Note: the PDK is modified. The flow below ran on IHP SG13G2 with a modified .lib file, in which the cells' delays, pin capacitances and power were randomly rescaled. The results are therefore not those of the original IHP SG13G2. The other PDK files (.lef, .gds, wire RC) are unchanged.

File: config.mk
export PLATFORM = ihp-sg13g2
export DESIGN_NAME = pwm_capture_flat
export DESIGN_NICKNAME = d
export VERILOG_FILES = /design/src/rtl/pwm_capture_if.sv /design/src/rtl/pwm_capture.sv /design/src/flat_wrapper.sv
export SDC_FILE = /design/constraint.sdc
export NUM_CORES = 1
export LEC_CHECK = 0
export BUFFER_PORTS_ARGS = -buffer_cell sg13g2_buf_2
export CAP_MARGIN = 20
export CORE_MARGIN = 25
export CORE_UTILIZATION = 40
export DETAILED_ROUTE_END_ITERATION = 10
export LIB_FILES = /design/modified/sg13g2_stdcell_typ_1p20V_25C.lib
export PLACE_DENSITY = 0.68
export SLEW_MARGIN = 20
export SYNTH_ARGS = -nofsm -noshare
export SYNTH_HDL_FRONTEND = slang
export SYNTH_SLANG_ARGS = --single-unit
File: constraint.sdc
create_clock -name clock -period 2.6 [get_ports clock]
set_input_delay 0.39 -clock clock [delete_from_list [all_inputs] [get_ports clock]]
set_output_delay 0.39 -clock clock [all_outputs]
set_load 0.005 [all_outputs]
File: src/rtl/pwm_capture_if.sv
// Bundles the control, pin and result signals of pwm_capture.
// master drives enable/din/ack; slave is the capture block.
interface pwm_capture_if #(
  parameter int COUNT_WIDTH = 16
);
  logic                   enable;
  logic                   din;
  logic                   ack;
  logic [COUNT_WIDTH-1:0] on_ticks;
  logic [COUNT_WIDTH-1:0] off_ticks;
  logic                   valid;
  logic                   overflow;
  logic                   level;

  modport master (
    output enable, din, ack,
    input  on_ticks, off_ticks, valid, overflow, level
  );

  modport slave (
    input  enable, din, ack,
    output on_ticks, off_ticks, valid, overflow, level
  );
endinterface

File: src/rtl/pwm_capture.sv
// Measures high and low phase lengths of an asynchronous pin in clock ticks,
// reporting each complete period with a one-cycle valid and a sticky overflow.
module pwm_capture #(
  parameter int COUNT_WIDTH = 16,
  parameter int SYNC_STAGES = 2
) (
  input logic         clock,
  input logic         reset,
  pwm_capture_if.slave bus
);

  typedef enum logic [1:0] {
    IDLE,
    WAIT_RISE,
    MEAS_HIGH,
    MEAS_LOW
  } state_t;

  localparam logic [COUNT_WIDTH-1:0] CNT_MAX = '1;
  localparam logic [COUNT_WIDTH-1:0] CNT_ONE = COUNT_WIDTH'(1);

  logic [SYNC_STAGES-1:0] sync;
  logic                   s, s_d, rise, fall;

  state_t                 state, state_n;
  logic [COUNT_WIDTH-1:0] cnt, cnt_n, cnt_inc;
  logic [COUNT_WIDTH-1:0] hi_latch, hi_n;
  logic [COUNT_WIDTH-1:0] on_r, on_n, off_r, off_n;
  logic                   valid_r, valid_n;
  logic                   ovf_r, ovf_n;
  logic                   sat;

  assign s    = sync[SYNC_STAGES-1];
  assign rise = s & ~s_d;
  assign fall = ~s & s_d;

  // Saturation is flagged on every increment that lands on or stays at all-ones,
  // so an ack during a stuck phase cannot clear overflow.
  assign cnt_inc = (cnt == CNT_MAX) ? CNT_MAX : cnt + CNT_ONE;
  assign sat     = (cnt >= CNT_MAX - CNT_ONE);

  always_comb begin
    state_n = state;
    cnt_n   = cnt;
    hi_n    = hi_latch;
    on_n    = on_r;
    off_n   = off_r;
    valid_n = 1'b0;
    ovf_n   = ovf_r & ~bus.ack;

    if (!bus.enable) begin
      state_n = IDLE;
      cnt_n   = '0;
      ovf_n   = 1'b0;
    end else begin
      case (state)
        IDLE: begin
          cnt_n   = '0;
          state_n = WAIT_RISE;
        end
        WAIT_RISE: begin
          if (rise) begin
            cnt_n   = CNT_ONE;
            state_n = MEAS_HIGH;
          end
        end
        MEAS_HIGH: begin
          if (fall) begin
            hi_n    = cnt;
            cnt_n   = CNT_ONE;
            state_n = MEAS_LOW;
          end else begin
            cnt_n = cnt_inc;
            if (sat) ovf_n = 1'b1;
          end
        end
        MEAS_LOW: begin
          if (rise) begin
            on_n    = hi_latch;
            off_n   = cnt;
            valid_n = 1'b1;
            cnt_n   = CNT_ONE;
            state_n = MEAS_HIGH;
          end else begin
            cnt_n = cnt_inc;
            if (sat) ovf_n = 1'b1;
          end
        end
        default: begin
          state_n = IDLE;
          cnt_n   = '0;
        end
      endcase
    end
  end

  always_ff @(posedge clock) begin
    if (reset) begin
      sync     <= '0;
      s_d      <= 1'b0;
      state    <= IDLE;
      cnt      <= '0;
      hi_latch <= '0;
      on_r     <= '0;
      off_r    <= '0;
      valid_r  <= 1'b0;
      ovf_r    <= 1'b0;
    end else begin
      sync     <= {sync[SYNC_STAGES-2:0], bus.din};
      s_d      <= s;
      state    <= state_n;
      cnt      <= cnt_n;
      hi_latch <= hi_n;
      on_r     <= on_n;
      off_r    <= off_n;
      valid_r  <= valid_n;
      ovf_r    <= ovf_n;
    end
  end

  assign bus.on_ticks  = on_r;
  assign bus.off_ticks = off_r;
  assign bus.valid     = valid_r;
  assign bus.overflow  = ovf_r;
  assign bus.level     = s;

endmodule

File: src/flat_wrapper.sv
// flat-port wrapper written by rule: the top's interface ports become plain ports
module pwm_capture_flat 
#(
  parameter int COUNT_WIDTH = 16,
  parameter int SYNC_STAGES = 2
)
  (clock, reset, bus_enable, bus_din, bus_ack, bus_on_ticks, bus_off_ticks, bus_valid, bus_overflow, bus_level);
  pwm_capture_if #(.COUNT_WIDTH(COUNT_WIDTH)) bus_i ();
  input logic clock;
  input logic reset;
  input wire logic [$bits(bus_i.enable)-1:0] bus_enable;
  input wire logic [$bits(bus_i.din)-1:0] bus_din;
  input wire logic [$bits(bus_i.ack)-1:0] bus_ack;
  output wire logic [$bits(bus_i.on_ticks)-1:0] bus_on_ticks;
  output wire logic [$bits(bus_i.off_ticks)-1:0] bus_off_ticks;
  output wire logic [$bits(bus_i.valid)-1:0] bus_valid;
  output wire logic [$bits(bus_i.overflow)-1:0] bus_overflow;
  output wire logic [$bits(bus_i.level)-1:0] bus_level;
  assign bus_i.enable = bus_enable;
  assign bus_i.din = bus_din;
  assign bus_i.ack = bus_ack;
  assign bus_on_ticks = bus_i.on_ticks;
  assign bus_off_ticks = bus_i.off_ticks;
  assign bus_valid = bus_i.valid;
  assign bus_overflow = bus_i.overflow;
  assign bus_level = bus_i.level;
  pwm_capture #(.COUNT_WIDTH(COUNT_WIDTH), .SYNC_STAGES(SYNC_STAGES)) u_core (.clock(clock), .reset(reset), .bus(bus_i));
endmodule
File: ihp-sg13g2_excerpts/config.mk
# From ihp-sg13g2/config.mk (excerpt)
# The design's config.mk overrides what is set with ?=.
export DONT_USE_CELLS += \
sg13g2_lgcp_1 \
sg13g2_sighold \
sg13g2_slgcp_1 \
sg13g2_dfrbp_2
export CORE_MARGIN ?= 17.5
export PLACE_DENSITY ?= 0.65
export MIN_ROUTING_LAYER    ?= Metal2
export MAX_ROUTING_LAYER    ?= Metal5
File: ihp-sg13g2_excerpts/tech.lef
# From ihp-sg13g2/lef/sg13g2_tech.lef (excerpt)
LAYER Metal1
  TYPE ROUTING ;
  DIRECTION HORIZONTAL ;
  PITCH 0.42 ;
  WIDTH 0.16 ;
END Metal1
LAYER Metal2
  TYPE ROUTING ;
  DIRECTION VERTICAL ;
  PITCH 0.48 ;
  WIDTH 0.20 ;
END Metal2
LAYER Metal3
  TYPE ROUTING ;
  DIRECTION HORIZONTAL ;
  PITCH 0.42 ;
  WIDTH 0.20 ;
END Metal3
LAYER Metal4
  TYPE ROUTING ;
  DIRECTION VERTICAL ;
  PITCH 0.48 ;
  WIDTH 0.20 ;
END Metal4
LAYER Metal5
  TYPE ROUTING ;
  DIRECTION HORIZONTAL ;
  PITCH 0.42 ;
  WIDTH 0.20 ;
END Metal5
# From ihp-sg13g2/lef/sg13g2_stdcell.lef (excerpt)
SITE CoreSite
  CLASS CORE ;
  SIZE 0.48 BY 3.78 ;
END CoreSite
File: ihp-sg13g2_excerpts/setRC.tcl
# From ihp-sg13g2/setRC.tcl (excerpt)
# Resistance in kohm and capacitance in pF, per um of wire. Final timing uses extracted values instead.
set_layer_rc -layer Metal2 -resistance 2.53519E-03 -capacitance 1.69121E-04
set_layer_rc -layer Metal3 -resistance 1.54329E-03 -capacitance 1.82832E-04
set_layer_rc -layer Metal4 -resistance 6.31424E-04 -capacitance 1.66454E-04
set_layer_rc -layer Metal5 -resistance 6.84051E-04 -capacitance 8.57431E-05
set_wire_rc -signal -resistance 2.07259E-03 -capacitance 1.73072E-04
set_wire_rc -clock -resistance 2.48603E-03 -capacitance 1.44812E-04
File: ihp-sg13g2_excerpts/modified/cells.lib
/* Modified .lib (not the original IHP SG13G2 values) */
/* An excerpt, not the whole library; the values are the modified ones that the flow read. Cells:
   for some kinds of gate, the type with the most total area after synthesis of run 1. Some cells of
   the worst setup path after layout of run 1 are included. Delay tables are given for some arcs of
   that path, cut to the rows and columns near its slews and loads. Where several tables fit an
   arc's edges, the slowest sets its delay; tables that set no delay on this path are left out.
   Further tables are examples, with their first few index points only. Everything else is left out.
   */
/* /design/modified/sg13g2_stdcell_typ_1p20V_25C.lib (modified) */
library (sg13g2_stdcell_typ_1p20V_25C) {
  delay_model : table_lookup;
  capacitive_load_unit (1,pf);
  leakage_power_unit : "1pW";
  time_unit : "1ns";
  voltage_unit : "1V";
  nom_voltage : 1.2;
  power_lut_template (POWER_7x7ds1) {
    variable_1 : input_transition_time;
    variable_2 : total_output_net_capacitance;
  }
  lu_table_template (TIMING_DELAY_7x7ds1) {
    variable_1 : input_net_transition;
    variable_2 : total_output_net_capacitance;
  }
  power_lut_template (passive_POWER_7x1ds1) {
    variable_1 : input_transition_time;
  }
  cell (sg13g2_a21oi_1) {
    area : 9.072;
    cell_leakage_power : 187.742;
    pin (Y) {
      direction : "output";
      function : "!((A1*A2)+B1)";
      internal_power () {
        related_pin : "B1";
        rise_power (POWER_7x7ds1) {
          index_1 ("0.0186, 0.0966");
          index_2 ("0.001, 0.0234");
          values ( \
            "0.00227092, 0.00272402", \
            "0.00221073, 0.00247201" \
          );
        }
      }
    }
    pin (A1) {
      direction : "input";
      capacitance : 0.00250155;
    }
    pin (A2) {
      direction : "input";
      capacitance : 0.00253108;
    }
    pin (B1) {
      direction : "input";
      capacitance : 0.00238898;
    }
  }
  cell (sg13g2_a221oi_1) {
    area : 14.5152;
    pin (Y) {
      direction : "output";
      function : "!((A1*A2)+(B1*B2)+C1)";
      timing () {
        related_pin : "B2";
        timing_sense : negative_unate;
        timing_type : combinational;
        when : "(A1 * !A2 * B1 * !C1)";
        cell_fall (TIMING_DELAY_7x7ds1) {
          index_1 ("0.0186, 0.0966, 0.174");
          index_2 ("0.001, 0.0234");
          values ( \
            "0.0773244, 0.224063", \
            "0.124011, 0.282286", \
            "0.155659, 0.332825" \
          );
        }
      }
    }
    pin (A1) {
      direction : "input";
      capacitance : 0.00246224;
    }
    pin (A2) {
      direction : "input";
      capacitance : 0.00249205;
    }
    pin (B1) {
      direction : "input";
      capacitance : 0.00242736;
    }
    pin (B2) {
      direction : "input";
      capacitance : 0.00250709;
    }
    pin (C1) {
      direction : "input";
      capacitance : 0.0023704;
    }
  }
  cell (sg13g2_a22oi_1) {
    area : 10.8486;
    pin (Y) {
      direction : "output";
      function : "!((A1*A2)+(B1*B2))";
      timing () {
        related_pin : "B2";
        timing_sense : negative_unate;
        timing_type : combinational;
        when : "(A1 * !A2)";
        cell_rise (TIMING_DELAY_7x7ds1) {
          index_1 ("0.174, 0.3294");
          index_2 ("0.0234, 0.039");
          values ( \
            "0.388072, 0.52959", \
            "0.4809, 0.635529" \
          );
        }
      }
    }
    pin (A1) {
      direction : "input";
      capacitance : 0.002576;
    }
    pin (A2) {
      direction : "input";
      capacitance : 0.00256942;
    }
    pin (B1) {
      direction : "input";
      capacitance : 0.00252143;
    }
    pin (B2) {
      direction : "input";
      capacitance : 0.00250277;
    }
  }
  cell (sg13g2_and2_1) {
    area : 9.072;
    cell_leakage_power : 239.441;
    pin (X) {
      direction : "output";
      function : "(A*B)";
      timing () {
        related_pin : "A";
        timing_sense : positive_unate;
        timing_type : combinational;
        cell_rise (TIMING_DELAY_7x7ds1) {
          index_1 ("0.0186, 0.0966, 0.174");
          index_2 ("0.001, 0.0234");
          values ( \
            "0.108728, 0.221534", \
            "0.161519, 0.275922", \
            "0.196162, 0.31192" \
          );
        }
      }
    }
    pin (A) {
      direction : "input";
      capacitance : 0.00226288;
    }
    pin (B) {
      direction : "input";
      capacitance : 0.00225715;
    }
  }
  cell (sg13g2_buf_1) {
    area : 7.2576;
    cell_leakage_power : 119.142;
    pin (X) {
      direction : "output";
      function : "A";
      timing () {
        related_pin : "A";
        timing_sense : positive_unate;
        timing_type : combinational;
        cell_rise (TIMING_DELAY_7x7ds1) {
          index_1 ("0.174, 0.3294, 0.6408, 1.263");
          index_2 ("0.001, 0.0234, 0.039, 0.0648");
          values ( \
            "0.125583, 0.206643, 0.259355, 0.346398", \
            "0.160819, 0.245272, 0.297885, 0.384534", \
            "0.208188, 0.3013, 0.353462, 0.440001", \
            "0.271961, 0.381358, 0.433426, 0.519274" \
          );
        }
      }
    }
    pin (A) {
      direction : "input";
      capacitance : 0.00269343;
    }
  }
  cell (sg13g2_dfrbpq_1) {
    area : 48.9888;
    cell_leakage_power : 760.669;
    pin (Q) {
      direction : "output";
      function : "IQ";
      timing () {
        related_pin : "CLK";
        timing_sense : non_unate;
        timing_type : rising_edge;
        cell_rise (TIMING_DELAY_7x7ds1) {
          index_1 ("0.0186, 0.0966");
          index_2 ("0.001, 0.0234, 0.039");
          values ( \
            "0.236031, 0.33455, 0.399957", \
            "0.292763, 0.39215, 0.457732" \
          );
        }
      }
    }
    pin (CLK) {
      direction : "input";
      capacitance : 0.00254811;
      internal_power () {
        rise_power (passive_POWER_7x1ds1) {
          index_1 ("0.0186, 0.0966, 0.174");
          values ( \
            "0.00773276, 0.00746235, 0.00748083" \
          );
        }
      }
    }
    pin (D) {
      direction : "input";
      capacitance : 0.00130605;
    }
    pin (RESET_B) {
      direction : "input";
      capacitance : 0.00467973;
    }
    ff (IQ,IQN) {
      clear : "RESET_B'";
      clocked_on : "CLK";
      next_state : "D";
    }
  }
  cell (sg13g2_inv_1) {
    area : 5.4432;
    cell_leakage_power : 51.6626;
    pin (Y) {
      direction : "output";
      function : "!(A)";
      timing () {
        related_pin : "A";
        timing_sense : negative_unate;
        timing_type : combinational;
        cell_rise (TIMING_DELAY_7x7ds1) {
          index_1 ("0.0186, 0.0966, 0.174");
          index_2 ("0.001, 0.0234");
          values ( \
            "0.0329035, 0.135835", \
            "0.0637334, 0.203806", \
            "0.0791349, 0.257648" \
          );
        }
      }
    }
    pin (A) {
      direction : "input";
      capacitance : 0.00255203;
    }
  }
  cell (sg13g2_mux2_1) {
    area : 18.144;
    cell_leakage_power : 209.388;
    pin (X) {
      direction : "output";
      function : "(!S*A0)+(S*A1)";
      timing () {
        related_pin : "A0";
        timing_sense : positive_unate;
        timing_type : combinational;
        cell_rise (TIMING_DELAY_7x7ds1) {
          index_1 ("0.0186, 0.0966");
          index_2 ("0.001, 0.0234");
          values ( \
            "0.153192, 0.290128", \
            "0.222054, 0.359635" \
          );
        }
      }
    }
    pin (A0) {
      direction : "input";
      capacitance : 0.00230786;
    }
    pin (A1) {
      direction : "input";
      capacitance : 0.00239423;
    }
    pin (S) {
      direction : "input";
      capacitance : 0.00419176;
    }
  }
  cell (sg13g2_nand2_1) {
    area : 7.2576;
    cell_leakage_power : 68.2463;
    pin (Y) {
      direction : "output";
      function : "!(A*B)";
      internal_power () {
        related_pin : "B";
        rise_power (POWER_7x7ds1) {
          index_1 ("0.0186, 0.0966, 0.174");
          index_2 ("0.001, 0.0234, 0.039");
          values ( \
            "0.00157288, 0.00169185, 0.00167195", \
            "0.00144987, 0.00158208, 0.00158627", \
            "0.00154368, 0.00153236, 0.00156228" \
          );
        }
      }
    }
    pin (A) {
      direction : "input";
      capacitance : 0.0032611;
    }
    pin (B) {
      direction : "input";
      capacitance : 0.00336528;
    }
  }
  cell (sg13g2_nand2b_1) {
    area : 9.072;
    pin (Y) {
      direction : "output";
      function : "!(!A_N*B)";
      timing () {
        related_pin : "B";
        timing_sense : negative_unate;
        timing_type : combinational;
        cell_fall (TIMING_DELAY_7x7ds1) {
          index_1 ("0.0966, 0.174, 0.3294");
          index_2 ("0.001, 0.0234, 0.039");
          values ( \
            "0.0899186, 0.24691, 0.342285", \
            "0.110876, 0.292282, 0.392409", \
            "0.138191, 0.367162, 0.47956" \
          );
        }
      }
    }
    pin (A_N) {
      direction : "input";
      capacitance : 0.00253366;
    }
    pin (B) {
      direction : "input";
      capacitance : 0.00341867;
    }
  }
  cell (sg13g2_nor2b_1) {
    area : 9.072;
    cell_leakage_power : 207.11;
    pin (Y) {
      direction : "output";
      function : "!(A+!B_N)";
      timing () {
        related_pin : "A";
        timing_sense : negative_unate;
        timing_type : combinational;
        cell_rise (TIMING_DELAY_7x7ds1) {
          index_1 ("0.0186, 0.0966, 0.174");
          index_2 ("0.001, 0.0234");
          values ( \
            "0.0558088, 0.265579", \
            "0.0920415, 0.321309", \
            "0.111574, 0.374147" \
          );
        }
      }
    }
    pin (A) {
      direction : "input";
      capacitance : 0.00251419;
    }
    pin (B_N) {
      direction : "input";
      capacitance : 0.0019487;
    }
  }
  cell (sg13g2_o21ai_1) {
    area : 9.072;
    cell_leakage_power : 149.435;
    pin (Y) {
      direction : "output";
      function : "!((A1+A2)*B1)";
      timing () {
        related_pin : "A1";
        timing_sense : negative_unate;
        timing_type : combinational;
        cell_rise (TIMING_DELAY_7x7ds1) {
          index_1 ("0.0186, 0.0966");
          index_2 ("0.001, 0.0234, 0.039");
          values ( \
            "0.0955833, 0.319787, 0.473307", \
            "0.136348, 0.366126, 0.520051" \
          );
        }
      }
    }
    pin (A1) {
      direction : "input";
      capacitance : 0.00289953;
    }
    pin (A2) {
      direction : "input";
      capacitance : 0.00287292;
    }
    pin (B1) {
      direction : "input";
      capacitance : 0.00276028;
    }
  }
  cell (sg13g2_or3_1) {
    area : 12.7008;
    pin (X) {
      direction : "output";
      function : "(A+B+C)";
      timing () {
        related_pin : "B";
        timing_sense : positive_unate;
        timing_type : combinational;
        cell_rise (TIMING_DELAY_7x7ds1) {
          index_1 ("0.0966, 0.174, 0.3294");
          index_2 ("0.001, 0.0234");
          values ( \
            "0.138158, 0.230408", \
            "0.173341, 0.267345", \
            "0.224484, 0.321686" \
          );
        }
      }
    }
    pin (A) {
      direction : "input";
      capacitance : 0.00306119;
    }
    pin (B) {
      direction : "input";
      capacitance : 0.0029826;
    }
    pin (C) {
      direction : "input";
      capacitance : 0.00283563;
    }
  }
  cell (sg13g2_or4_1) {
    area : 14.5152;
    cell_leakage_power : 111.698;
    pin (X) {
      direction : "output";
      function : "(A+B+C+D)";
    }
    pin (A) {
      direction : "input";
      capacitance : 0.00305366;
    }
    pin (B) {
      direction : "input";
      capacitance : 0.00294664;
    }
    pin (C) {
      direction : "input";
      capacitance : 0.00290798;
    }
    pin (D) {
      direction : "input";
      capacitance : 0.0028111;
    }
  }
  cell (sg13g2_tiehi) {
    area : 7.2576;
    cell_leakage_power : 92.9058;
    pin (L_HI) {
      direction : "output";
      function : "1";
    }
  }
}
# results with the modified .lib
; ---- Word level (Yosys, flattened, before mapping)
; Index checks and enable logic that the tools add are counted.
[word_totals]
regBits = 71
elab_cells = 46
[op_classes]
n_addsub = 1
n_lt_le_gt_ge = 1
n_eq_ne = 7
n_mux = 13
bitwise_logic = 8
reduce_logical = 7
[op_table]
columns = operator, count
row1 = 16-bit two-way mux, 4
row2 = 16-bit case mux with 4 select lines, 1
row3 = 16-bit by 1-bit adder with 16-bit output (second input constant), 1
row4 = 16-bit equality test (second input constant), 1
row5 = 16-bit greater-or-equal comparator (second input constant), 1
row6 = 2-bit by 1-bit inequality test with 1-bit output (second input constant), 3
row7 = 2-bit case mux with 3 select lines, 1
row8 = 3-bit AND reduction, 2
row9 = 1-bit inverter, 5
row10 = 2-bit equality test (second input constant), 2
row11 = 1-bit two-way mux, 4
row12 = 2-bit two-way mux, 2
row13 = 2-bit OR reduction, 2
row14 = 1-bit AND, 3
row15 = 3-bit OR reduction, 1
row16 = 2-bit by 1-bit equality test with 1-bit output (second input constant), 1
row17 = 2-bit zero test, 1
row18 = 1-bit case mux with 2 select lines, 1
row19 = 2-bit AND reduction, 1

; ---- Depth between registers and ports, before layout
; Gate-level depths: netlist of run 1.
[depth]
depth_word = 5
depth_mapped = 7

; ---- Worst setup path after synthesis of run 1
; OpenSTA, ideal clock, no wires.
[synth_timing]
path_kind = register to register
startpoint = register u_core.cnt[4]
endpoint = register u_core.cnt[14]
arrival_time_ns = 1.592
t_required_ns = 2.387
setup_slack_ns = 0.794
stages_incl_launch_ff = 5
n_path_buf = 0
cell_sequence = dfrbpq_1 > nand4_1 > or4_1 > or4_1 > a22oi_1
[synth_via]
elab_chain_len = 4
[synth_rtl]
columns = item, line_no
row1 = start: declaration, pwm_capture.sv:26  ; logic [COUNT_WIDTH-1:0] cnt, cnt_n, cnt_inc;
row2 = start signal: assignment, pwm_capture.sv:112  ; cnt <= cnt_n;
row3 = 16-bit by 1-bit adder with 16-bit output / 16-bit equality test (equally long branches), pwm_capture.sv:39  ; assign cnt_inc = (cnt == CNT_MAX) ? CNT_MAX : cnt + CNT_ONE;
row4 = 16-bit two-way mux (*), pwm_capture.sv:39
row5 = 16-bit two-way mux (on tied branches), "pwm_capture.sv:78, pwm_capture.sv:68"
row6 = 16-bit case mux with 4 select lines (*), pwm_capture.sv:56  ; case (state)
; Mark *: on every way between the ends. The rest lies on a longest branch, timed or not.
; A chain may end at the register's enable or synchronous reset.

; ---- Worst setup path in the final report of run 1
[layout_timing]
startpoint = register u_core.sync[1]
endpoint = register u_core.cnt[12]
[layout_via]
elab_chain_len = 4
[layout_rtl]
columns = item, line_no
row1 = start: declaration, pwm_capture.sv:22  ; logic [SYNC_STAGES-1:0] sync;
row2 = start signal: assignment, pwm_capture.sv:109  ; sync <= {sync[SYNC_STAGES-2:0], bus.din};
row3 = 1-bit inverter, pwm_capture.sv:35  ; assign fall = ~s & s_d;
row4 = 1-bit AND, pwm_capture.sv:35
row5 = 16-bit two-way mux, pwm_capture.sv:68  ; if (fall) begin
row6 = 16-bit case mux with 4 select lines, pwm_capture.sv:56
; Several ways; a longest one is shown, not always the timed one.

; ---- The excerpt's cells in the synthesized netlist of run 1
[synth_cell_usage]
columns = cell_type, count, area_um2
row1 = dfrbpq_1, 71, 3478.2
row2 = nand2_1, 109, 791.1
row3 = a21oi_1, 52, 471.7
row4 = a221oi_1, 12, 174.2
row5 = buf_1, 19, 137.9
row6 = and2_1, 10, 90.7
row7 = o21ai_1, 10, 90.7
row8 = or4_1, 6, 87.1
row9 = nand2b_1, 9, 81.6
row10 = or3_1, 6, 76.2
row11 = a22oi_1, 6, 65.1
row12 = nor2b_1, 7, 63.5
row13 = inv_1, 10, 54.4
row14 = mux2_1, 1, 18.1
row15 = tiehi, 1, 7.3
row16 = types not in the excerpt (16), 57, 649.6
row17 = total, 386, 6337.5

; ---- Slew, load and delay along the final worst setup path of run 1
; Loads are pin plus wire capacitance. Wire resistance can move a delay away from a plain table lookup.
[layout_path_start]
path_kind = register to register
launch_clk_at_ns = 0.4384
[layout_path_arcs]
columns = cell_type, pins, edge_in_out, input_wire_delay_ns, in_slew_ns, fanout, load_pF, cell_delay_ns
row1 = dfrbpq_1, CLK->Q, rise->rise, 0.0000, 0.0426, 6, 0.0275, 0.3691
row2 = nand2b_1, B->Y, rise->fall, 0.0005, 0.1770, 6, 0.0342, 0.3629
row3 = a22oi_1, B2->Y, fall->rise, 0.0003, 0.3133, 6, 0.0368, 0.6027
row4 = buf_1, A->X, rise->rise, 0.0005, 0.5478, 8, 0.0349, 0.3231
row5 = or3_1, B->X, rise->rise, 0.0003, 0.1819, 1, 0.0073, 0.2025
row6 = a221oi_1, B2->Y, rise->fall, 0.0001, 0.0609, 1, 0.0055, 0.1332
[layout_path_end]
arrival_time_ns = 2.4337
t_required_ns = 2.8125
setup_slack_ns = 0.3788

# results with the modified .lib
==> results of run 1 <==
-- power groups by stage --
stage | Sequential, mW | Clock [mW] | Combinational (mW)
floorplan | 1.05 | 0 | 0.0288
global placement | 1.05 | 0 | 0.0411
detailed placement | 1.05 | 0 | 0.0413
CTS | 1.03 | 0.914 | 0.0416
global route | 1.03 | 0.969 | 0.0500
finish | 1.03 | 0.895 | 0.0434
-- registers in the layout, indices dropped and copies added (netlist names) --
register and cells:
u_core.bus.off_ticks 16, u_core.bus.on_ticks 16, u_core.bus.overflow 1, u_core.bus.valid 1
u_core.cnt 16, u_core.hi_latch 16, u_core.s_d 1, u_core.state 2
u_core.sync 2
-- cell type report --
type                       instances  area share, %
clock buffer                      26           5.89
inverter                          10          0.701
sequential                        71           44.8
tie                               71           6.64
multi-input combinational        280           33.6
timing repair buffer              79           8.35
-- placed cells by master, fill, tap and decap left out, types with 8 or more instances in the layout --
master    instances
dfrbpq_1         71
buf_2            41
and2_1           10
inv_1            10
nand2_1         109
o21ai_1          10
tiehi            71
buf_8            16
a21oi_1          52
buf_1            47
a221oi_1         12
a21o_1            8
nand2b_1          9
-- per-layer routing --
metal | vias up | GRT usage (%)
Metal1 | 1619 | -
Metal2 | 1418 | 14.8
Metal3 | 94 | 8.82
Metal4 | 0 | 0.101
Metal5 | - | 0
-- worst reg2reg max path: cells and delay by family, from the launching register on --
kind,cells,stage delay [ns]
AO/OA/AOI/OAI,2,0.73
AND/OR/NAND/NOR,2,0.56
buffers and inverters,1,0.32
flip-flops,1,0.37
-- worst paths after layout --
kind                                        to  slack, ns            from  cells past startpoint
worst max-delay path            u_core.cnt[12]       0.38  u_core.sync[1]                      5
worst min-delay path            u_core.sync[0]       0.17         bus_din                      2
worst max register to register  u_core.cnt[12]       0.38  u_core.sync[1]                      5
worst min register to register  u_core.sync[1]       0.41  u_core.sync[0]                      1
-- stage by stage --
stage	cell area, um2	power (mW)	utilization (%)	setup WS, ns	hold WS [ns]
floorplan	6850	1.08	-	0.794	0.385
global placement	7300	1.09	48.2	0.554	0.392
detailed placement	7300	1.09	48.2	0.492	0.396
CTS	7760	1.99	51.2	0.436	0.146
global route	7760	2.05	51.2	0.195	0.127
finish	7760	1.97	51.2	0.379	0.165
-- Yosys cell counts, drive strengths merged --
library cell  number  share of area (%)
nand2            109                 12
dfrbpq            71                 55
a21oi             52                7.4
buf               24                3.0
a221oi            12                2.7
and2              10                1.4
inv               10               0.86
nand2b            10                1.5
o21ai             10                1.4
a21o               8                1.6
nand4              7                1.2
nor2               7               0.86
nor2b              7                1.0
a22oi              6                1.0
nor4               6                1.2
or3                6                1.2
or4                6                1.4
and3               5                1.0
and4               5                1.1
nand3b             4               0.80
nor3               4               0.69
nand3              3               0.43
or2                2               0.29
mux2               1               0.29
tiehi              1               0.11
-- cells by family (layout without fill, tap and decap cells) --
family,count (synthesis),count (layout),synth area share (%)
AND/OR/NAND/NOR,191,191,26.6
buffers and inverters,34,115,3.84
other,1,71,0.115
AO/OA/AOI/OAI,88,88,14.3
flip-flops,71,71,54.9
multiplexers,1,1,0.286
==> metrics.md, run 1 <==
| Metric | Value |
|---|---|
| Dpl hpwl | 9.71 mm |
| Die W | 176 um |
| Fmax | 450 MHz |
| Final Routed Wirelength | 12.7 mm |
| Global-route usage over all layers | 5.77% |
| Starting DRT DRC Count | 214 |
| Avg Cell Area, Syn | 16.4 um2 |
| Uppermost layer routed | Metal4 |
| Sw power | 348 uW |
| DR WL/cell | 23.7 um |
| Max FO, Critical Path | 8 |
| Distinct cells, synth | 31 |
| Grt total ovfl | 0 |
| Worst path required time | 2.81 ns |
| Share of post-route cells with drive strength above 1 | 11.5% |
| Internal | 1.62 mW |
| First-pass DRT Iterations | 4 |
| Worst path max stage delay | 0.60 ns |
| Violated checks | fanout limit |
| Post-CTS Setup Bufs | 0 |
| Chip Height | 176 um |
| Core Box Area | 15200 um2 |
| Maximum Capacitance Violations | 0 |
| Final Slew Violations | 0 |
| # hold bufs at CTS | 0 |
| Area Growth Syn to Fin | 22.5% |
| Post-layout nets | 535 |
| Clk Latency, worst-skew pair | 0.44 ns |
| Number of global-route vias before repair | 3189 |
| Gate power share | 2.2% |
| Multi-input logic area | 2610 um2 |
| Fin. Hold Viols | 0 |
| Critical path, cell by cell | nand2b_1, a22oi_1, buf_1, or3_1, a221oi_1 |
| TritonCTS clock tree | done |
| Register area share after synthesis | 54.9% |
| Slowest cell on crit path | a22oi_1 |
| Switching Share | 17.6% |
| Final GP Congestion | 0.513 |
| Clock Pin Slew Worst Setup and Hold Paths | 0.04 ns |
| Post-Layout Cell Count | 537 |
| Clock Skew | 0.00456 ns |
| Port Buffers | 39 |
| CTS resizes | 0 |
| Number of synthesis warnings | 1 |
| Relative slew slack | 78.2% |
| Global-route wire length before repair | 20.4 mm |
| Cells after Synth | 386 |
| Setup Crit Path Kind | reg -> reg |
| Status | finished, violations left |
| Final Cycle Share | 85.4% |
| Crit path buffers/inverters | 1 |
| FF/Latch Area | 3480 um2 |
| Clock network power share | 45.4% |
| HP Class | in -> reg |
| Fin crit period | 2.22 ns |
| Leak Pwr | 757 nW |
| VDD IR-drop max | 3810 uV |
| Max-fanout violation count | 1 |
| N_diodes | 0 |
| Dpl cells | 511 |
| Num tapcells | 0 |
| WL Metal2 | 6.73 mm |
| #FFs+latches synth | 71 |
| P per Cell Area | 254 nW/um2 |
| Worst-Margin Slew | 0.548 ns |
| CTS Buf Count | 17 |
| Largest net degree at the start of global routing | 17 |
| RSZ-0062 raised after global routing | false |
| Critical path data arrival time | 2.43 ns |
| Initial antenna violation count | 0 |
| Num ports | 40 |
| Max H-tree Level | 4 |
| Filler Cell Count | 897 |
| Endpoint type of the worst setup path | flop |
| Die area | 30900 um2 |
| Clock sinks | 71 |
| DRC violations left | 0 |
| Synthesized area | 6340 um2 |
| Via count | 3131 |
| Sequential share of power | 52.4% |
| CP startpoint kind | flop |
| Final Setup Violations | 0 |
| DR vias/cell | 5.83 |
| Setup TNS | 0 ns |
| Length of routed Metal4 wiring | 581 um |
| Max clock buf depth | 2 |
| Metal3 routed WL | 5.43 mm |
| Initial core utilization | 41.8% |
| Clock root cell | buf_4 |
| DRT antenna net count | 0 |
| Number of cell rows | 32 |
| CP delay by family, top | compound AO/OA/AOI/OAI gates |
Note: power is estimated with default switching activity, not from simulation.
==> inputs of run 2 (changes only) <==
--- a/config.mk
+++ b/config.mk
@@ -8,10 +8,10 @@
 export BUFFER_PORTS_ARGS = -buffer_cell sg13g2_buf_2
 export CAP_MARGIN = 20
 export CORE_MARGIN = 25
-export CORE_UTILIZATION = 40
+export CORE_UTILIZATION = 25
 export DETAILED_ROUTE_END_ITERATION = 10
 export LIB_FILES = /design/modified/sg13g2_stdcell_typ_1p20V_25C.lib
-export PLACE_DENSITY = 0.68
+export PLACE_DENSITY = 0.5
 export SLEW_MARGIN = 20
 export SYNTH_ARGS = -nofsm -noshare
 export SYNTH_HDL_FRONTEND = slang
# results with the modified .lib
==> run 2 against run 1 <==
  * The run still ends with fanout limit unresolved
  * Utilization is 18 points lower
  * Global-route usage is 1.7 points lower
  * First-iteration DRC count is 3.3% lower
  * Sequential share of layout area is 2.2 points lower
  * Critical path depth is 1 lower
  * Final cell count is 1.1% higher
  * Die area is 42% higher
  * Clock power is 70% higher
  * Highest routed layer unchanged
  * Sequential cell count stayed put
  * Largest cell class unchanged
==> metrics.md, run 2 (synthesis gave the netlist of run 1 again) <==
| Metric | Value |
|---|---|
| Dpl hpwl | 10.1 mm (+3.8%) |
| Metal4 Usage GRT | 0% (-0.10 points) |
| Post-CTS Setup Bufs | 0 (unchanged) |
| Num tapcells | 0 (unchanged) |
| CTS resizes | 0 (unchanged) |
| HP Class | in -> reg |
| Clock sinks | 71 (unchanged) |
| Final Slew Violations | 0 (unchanged) |
| Chip Height | 209 um (+19%) |
| Number of cell rows | 41 (+28%) |
| DR vias/cell | 5.70 (-2.2%) |
| Port Buffers | 39 (unchanged) |
| Via count | 3097 (-1.1%) |
| Max-fanout violation count | 1 (unchanged) |
| Filler Cell Count | 1626 (+81%) |
| Relative slew slack | 76.5% (-1.6 points) |
| Worst-Margin Slew | 0.588 ns (+0.0406 ns) |
| Critical path data arrival time | 2.44 ns (about the same) |
| Internal | 2.15 mW (+33%) |
| CP endpoint | u_core.cnt[3] |
| Grt total ovfl | 0 (unchanged) |
| DR WL/cell | 24.1 um (+1.6%) |
| Multi-input logic area | 2610 um2 (unchanged) |
| Violated checks | fanout limit |
| Gate power share | 1.7% (-0.5 points) |
| Fmax | 448 MHz (-0.40%) |
| TritonCTS clock tree | done |
| FF-to-FF End | u_core.cnt[3] |
| RSZ-0062 raised after global routing | false |
| Final Routed Wirelength | 13.1 mm (+2.8%) |
| First-pass DRT Iterations | 4 (unchanged) |
| Max H-tree Level | 4 (unchanged) |
| Busiest layer in global routing | Metal2 |
| Die W | 209 um (+19%) |
| Fin crit period | 2.23 ns (+0.00902 ns) |
| Worst path required time | 2.81 ns (about the same) |
| Post-layout nets | 541 (+1.1%) |
| Design Power | 2.60 mW (+32%) |
| CTS Buf Count | 17 (unchanged) |
| Clk Latency, worst-skew pair | 0.40 ns (-0.04 ns) |
| Setup TNS | 0 ns (unchanged) |
| Final Cycle Share | 85.8% (+0.35 points) |
| DRT antenna net count | 0 (unchanged) |
| Flop2flop setup slack | 0.37 ns (about the same) |
| Die area | 43800 um2 (+42%) |
| R2r startpoint | u_core.cnt[0] |
| Area Growth Syn to Fin | 28.7% |
| Non-Filler Cell Area, Final | 8160 um2 (+5.1%) |
| Metal2 Use GR | 10.4% (-4.4 points) |
| Number of global-route vias before repair | 3082 (-3.4%) |
| Status | finished, violations left |
| Final GP Congestion | 0.472 (-7.8%) |
| Max FO, Critical Path | 7 (-1) |
| Most frequent cells in the layout | nand2_1 (109), dfrbpq_1 (71), tiehi (71), buf_1 (55), a21oi_1 (52) |
| Most common cell after layout, fill and taps aside | nand2_1 |
| Clock root cell | buf_8 |
| Clock Pin Slew Worst Setup and Hold Paths | 0.04 ns (about the same) |
| Maximum Capacitance Violations | 0 (unchanged) |
| Sequential share of power | 39.9% (-13 points) |
| N_diodes | 0 (unchanged) |
| Share of post-route cells with drive strength above 1 | 11.0% (-0.50 points) |
| Initial core utilization | 25.8% (-16 points) |
| Placed cell areas | 7340 um2 (+0.55%) |
| P per Cell Area | 318 nW/um2 (+25%) |
| CP startpoint kind | flop |
| Starting DRT DRC Count | 207 (-3.3%) |
| Global-route usage over all layers | 4.08% (-1.7 points) |
| Max clock buf depth | 2 (unchanged) |
| Global-route wire length before repair | 20.6 mm (+0.60%) |
| Leak Pwr | 1660 nW (+120%) |
| Switching Share | 17.0% (-0.60 points) |
| Initial antenna violation count | 0 (unchanged) |
| FF/Latch Area | 3480 um2 (unchanged) |
| Clock Skew | 0.00220 ns (-0.00236 ns) |
| DRC violations left | 0 (unchanged) |
| Setup Crit Path Kind | reg -> reg |
| Clock network power share | 58.4% (+13 points) |
| Crit. Startpoint | u_core.cnt[0] |
| Metal3 usage | 6.30% (-2.5 points) |
| VDD IR-drop max | 4070 uV (+7.0%) |
| Core Box Area | 24500 um2 (+62%) |
| Largest net degree at the start of global routing | 17 (unchanged) |
| Endpoint type of the worst setup path | flop |
| Sw power | 443 uW (+27%) |
| # hold bufs at CTS | 0 (unchanged) |
| Final Setup Violations | 0 (unchanged) |
| Num ports | 40 (unchanged) |
| Fin. Hold Viols | 0 (unchanged) |
| FF-to-FF path depth | 4 (-1) |
-- run 2: cell count changes in the layout (fill, tap and decap cells not counted), sizes merged --
cell / change
buf: +6
-- run 2: worst max-delay path, stage by stage (launching register included) --
cell      delay (ns)
dfrbpq_1        0.38
and4_1          0.48
nand4_1         0.62
a221oi_1        0.37
a21o_1          0.20
-- run 2: per-stage QoR --
step                hold WS (ns)  std cells  worst slack, ns  utilization [%]
floorplan                  0.385        456            0.794                -
global placement           0.390        517            0.468             29.9
detailed placement         0.396        517            0.434             29.9
CTS                        0.205        543            0.418             33.2
global route               0.201        543            0.169             33.2
finish                     0.215        543            0.370             33.2
-- run 2: how the worst min path moves through the flow --
| stage | slack (ns) | to | depth (start not counted) | startpoint |
|---|---|---|---|---|
| 3_5_place_dp | 0.40 | u_core.sync[1] | 1 | u_core.sync[0] |
| 4_1_cts | 0.20 | u_core.sync[0] | 2 | bus_din |
| 6_report | 0.22 | u_core.sync[0] | 2 | bus_din |
| 3_3_place_gp | 0.39 | u_core.sync[1] | 1 | u_core.sync[0] |
| 2_1_floorplan | 0.39 | u_core.sync[1] | 1 | u_core.sync[0] |
| 5_1_grt | 0.20 | u_core.sync[0] | 2 | bus_din |
-- run 2: area by class of cell --
type                       count  area share [%]
timing repair buffer          85            8.43
multi-input combinational    280            32.0
clock buffer                  26            9.98
tie                           71            6.32
sequential                    71            42.6
inverter                      10           0.667
-- run 2: power by group through the flow --
stage	registers, mW	clock network [mW]	logic [mW]
finish	1.04	1.52	0.0436
global route	1.04	1.60	0.0503
floorplan	1.05	0	0.0288
global placement	1.05	0	0.0427
CTS	1.04	1.55	0.0426
detailed placement	1.05	0	0.0425
-- run 2: metal layers --
layer,vias to the layer above,wire length (um)
Metal5,-,0
Metal4,0,393
Metal3,68,5580
Metal1,1638,-
Metal2,1391,7110
==> inputs of run 3 (changes only) <==
--- a/config.mk
+++ b/config.mk
@@ -5,7 +5,7 @@
 export SDC_FILE = /design/constraint.sdc
 export NUM_CORES = 1
 export LEC_CHECK = 0
-export BUFFER_PORTS_ARGS = -buffer_cell sg13g2_buf_2
+export BUFFER_PORTS_ARGS = -buffer_cell sg13g2_buf_4
 export CAP_MARGIN = 20
 export CORE_MARGIN = 25
 export CORE_UTILIZATION = 25
# results with the modified .lib
==> run 3 against run 2 <==
  * The run still ends with fanout limit unresolved
  * Wire length increased by 3.1%
  * Count of clock-buffer cells in the layout is the same
  * Power shrank 0.19%
  * Worst hold slack improved by 0.0041 ns
  * First-iteration DRC count down 2.4%
  * Global-route usage up 0.22 points
  * Die area stayed put
  * Design area up 2.6%
  * Sequential power barely moved
  * Fmax is 0.84% higher
  * Register-to-register slack better by 0.02 ns
  * Worst setup slack better by 0.019 ns
  * Largest power group unchanged
  * Highest routed layer unchanged
==> metrics.md, run 3 (synthesis gave the netlist of run 1 again) <==
| Metric | Value |
|---|---|
| Final Cycle Share | 85.1% (-0.72 points) |
| Clock root cell | buf_8 |
| FF-to-FF path depth | 4 (unchanged) |
| Filler Cell Count | 1631 (+0.31%) |
| Die W | 209 um (unchanged) |
| Hold Startpoint | bus_din |
| Post-layout nets | 541 (unchanged) |
| Die area | 43800 um2 (unchanged) |
| Initial antenna violation count | 0 (unchanged) |
| Sw power | 436 uW (-1.5%) |
| Initial core utilization | 25.8% (unchanged) |
| P per Cell Area | 310 nW/um2 (-2.8%) |
| Worst-Margin Slew | 0.620 ns (+0.0318 ns) |
| Most frequent cells in the layout | nand2_1 (109), dfrbpq_1 (71), tiehi (71), buf_1 (53), a21oi_1 (52) |
| Largest net degree at the start of global routing | 17 (unchanged) |
| Dpl hpwl | 10.4 mm (+3.0%) |
| Share of post-route cells with drive strength above 1 | 11.4% (+0.37 points) |
| Status | finished, violations left |
| FF-to-FF End | u_core.cnt[2] |
| Final Setup Violations | 0 (unchanged) |
| Critical path data arrival time | 2.42 ns (-0.02 ns) |
| DRT antenna net count | 0 (unchanged) |
| CP delay by family, top | simple AND/OR/NAND/NOR gates |
| Gate power share | 1.8% (about the same) |
| First-pass DRT Iterations | 4 (unchanged) |
| CTS resizes | 0 (unchanged) |
| HP Class | in -> reg |
| Max H-tree Level | 4 (unchanged) |
| Endpoint type of the worst setup path | flop |
| Clock Skew | 0.0117 ns (+0.00949 ns) |
| DR WL/cell | 24.9 um (+3.1%) |
| Slowest cell on crit path | nand4_1 |
| CP startpoint kind | flop |
| Via count | 3072 (-0.81%) |
| Port Buffers | 39 (unchanged) |
| Final GP Congestion | 0.472 (unchanged) |
| Final Slew Violations | 0 (unchanged) |
| Post-Place Worst Slack | 0.411 ns (-0.0233 ns) |
| Crit path buffers/inverters | 0 (unchanged) |
| Leak Pwr | 1640 nW (-1.3%) |
| Core Box Area | 24500 um2 (unchanged) |
| Fmax | 452 MHz (+0.84%) |
| Max clock buf depth | 2 (unchanged) |
| Global-route usage over all layers | 4.29% (+0.22 points) |
| DRC violations left | 0 (unchanged) |
| Worst path required time | 2.81 ns (about the same) |
| Internal | 2.16 mW (about the same) |
| CTS Buf Count | 17 (unchanged) |
| Number of cell rows | 41 (unchanged) |
| Num tapcells | 0 (unchanged) |
| R2r startpoint | u_core.cnt[3] |
| DR vias/cell | 5.66 (-0.81%) |
| Number of global-route vias before repair | 3198 (+3.8%) |
| Sequential share of power | 40.0% (about the same) |
| Relative slew slack | 75.3% (-1.3 points) |
| Switching Share | 16.8% (-0.23 points) |
| Clk Latency, worst-skew pair | 0.40 ns (about the same) |
| Post-CTS Setup Bufs | 0 (unchanged) |
| Fin. Hold Viols | 0 (unchanged) |
| Clock Pin Slew Worst Setup and Hold Paths | 0.04 ns (about the same) |
| Setup Crit Path Kind | reg -> reg |
| Global-route wire length before repair | 21.6 mm (+5.1%) |
| Critical path, cell by cell | and4_1, nand4_1, a221oi_1, a21o_1 |
| Violated checks | fanout limit |
| Num ports | 40 (unchanged) |
| Area Growth Syn to Fin | 32.2% |
| # hold bufs at CTS | 0 (unchanged) |
| N_diodes | 0 (unchanged) |
| Chip Height | 209 um (unchanged) |
| Maximum Capacitance Violations | 0 (unchanged) |
| Hold endpoint | u_core.sync[0] |
| Fin crit period | 2.21 ns (-0.0187 ns) |
| Setup WS post-layout | 0.388 ns (+0.0187 ns) |
| Flop2flop setup slack | 0.39 ns (+0.02 ns) |
| Starting DRT DRC Count | 202 (-2.4%) |
| RSZ-0062 raised after global routing | false |
| Grt total ovfl | 0 (unchanged) |
| WHS Path Cells | 2 (unchanged) |
| Max-fanout violation count | 1 (unchanged) |
| Clock network power share | 58.3% (about the same) |
| Crit. Startpoint | u_core.cnt[3] |
| Setup TNS | 0 ns (unchanged) |
| Final Routed Wirelength | 13.5 mm (+3.1%) |
| TritonCTS clock tree | done |
| Clock sinks | 71 (unchanged) |
| Most common cell after layout, fill and taps aside | nand2_1 |
| VDD IR-drop max | 4690 uV (+15%) |
| Max FO, Critical Path | 7 (unchanged) |
| Worst path max stage delay | 0.59 ns (-0.03 ns) |
| Design Power | 2.59 mW (-0.19%) |
| Final core utilization | 34.1% (+0.88 points) |
[run 3: cell count changes in the layout (fill, tap and decap cells not counted)]
cell,delta
buf_4,+39
buf_1,-2
buf_2,-37
[run 3: how the worst max path moves through the flow]
stage,end,slack [ns],cells past startpoint
finish,u_core.cnt[2],0.39,4
global route,u_core.cnt[6],0.15,4
CTS,u_core.cnt[2],0.37,4
detailed placement,u_core.cnt[2],0.41,4
global placement,u_core.cnt[7],0.47,4
floorplan,u_core.cnt[14],0.79,4
[run 3: layout make-up]
class / count / area [um2] / area share, %
Clock buffer: 26 / 815 / 9.73
Inverter: 10 / 54.4 / 0.650
Sequential cell: 71 / 3480 / 41.5
Timing Repair Buffer: 85 / 904 / 10.8
Multi-Input combinational cell: 280 / 2610 / 31.2
Tie cell: 71 / 515 / 6.15
[run 3: per-stage QoR]
| stage | instance area, um2 | hold WS, ns | std cells |
|---|---|---|---|
| 2_1_floorplan | 6850 | 0.385 | 456 |
| 3_3_place_gp | 7560 | 0.396 | 517 |
| 3_5_place_dp | 7560 | 0.393 | 517 |
| 4_1_cts | 8380 | 0.221 | 543 |
| 5_1_grt | 8380 | 0.219 | 543 |
| 6_report | 8380 | 0.219 | 543 |
[run 3: power groups by stage]
stage               sequential, mW  clock, mW  combinational [mW]
floorplan                     1.05          0              0.0288
global placement              1.05          0              0.0439
detailed placement            1.05          0              0.0440
CTS                           1.04       1.54              0.0442
global route                  1.04       1.59              0.0525
finish                        1.04       1.51              0.0456
[run 3: per-layer routing]
metal	routed length (um)	GRT usage, %	vias to the layer above	share of wire [%]
Metal4	342	0.0885	0	2.5
Metal1	-	-	1636	-
Metal3	5850	6.64	55	43
Metal5	0	0	-	0
Metal2	7300	10.9	1381	54
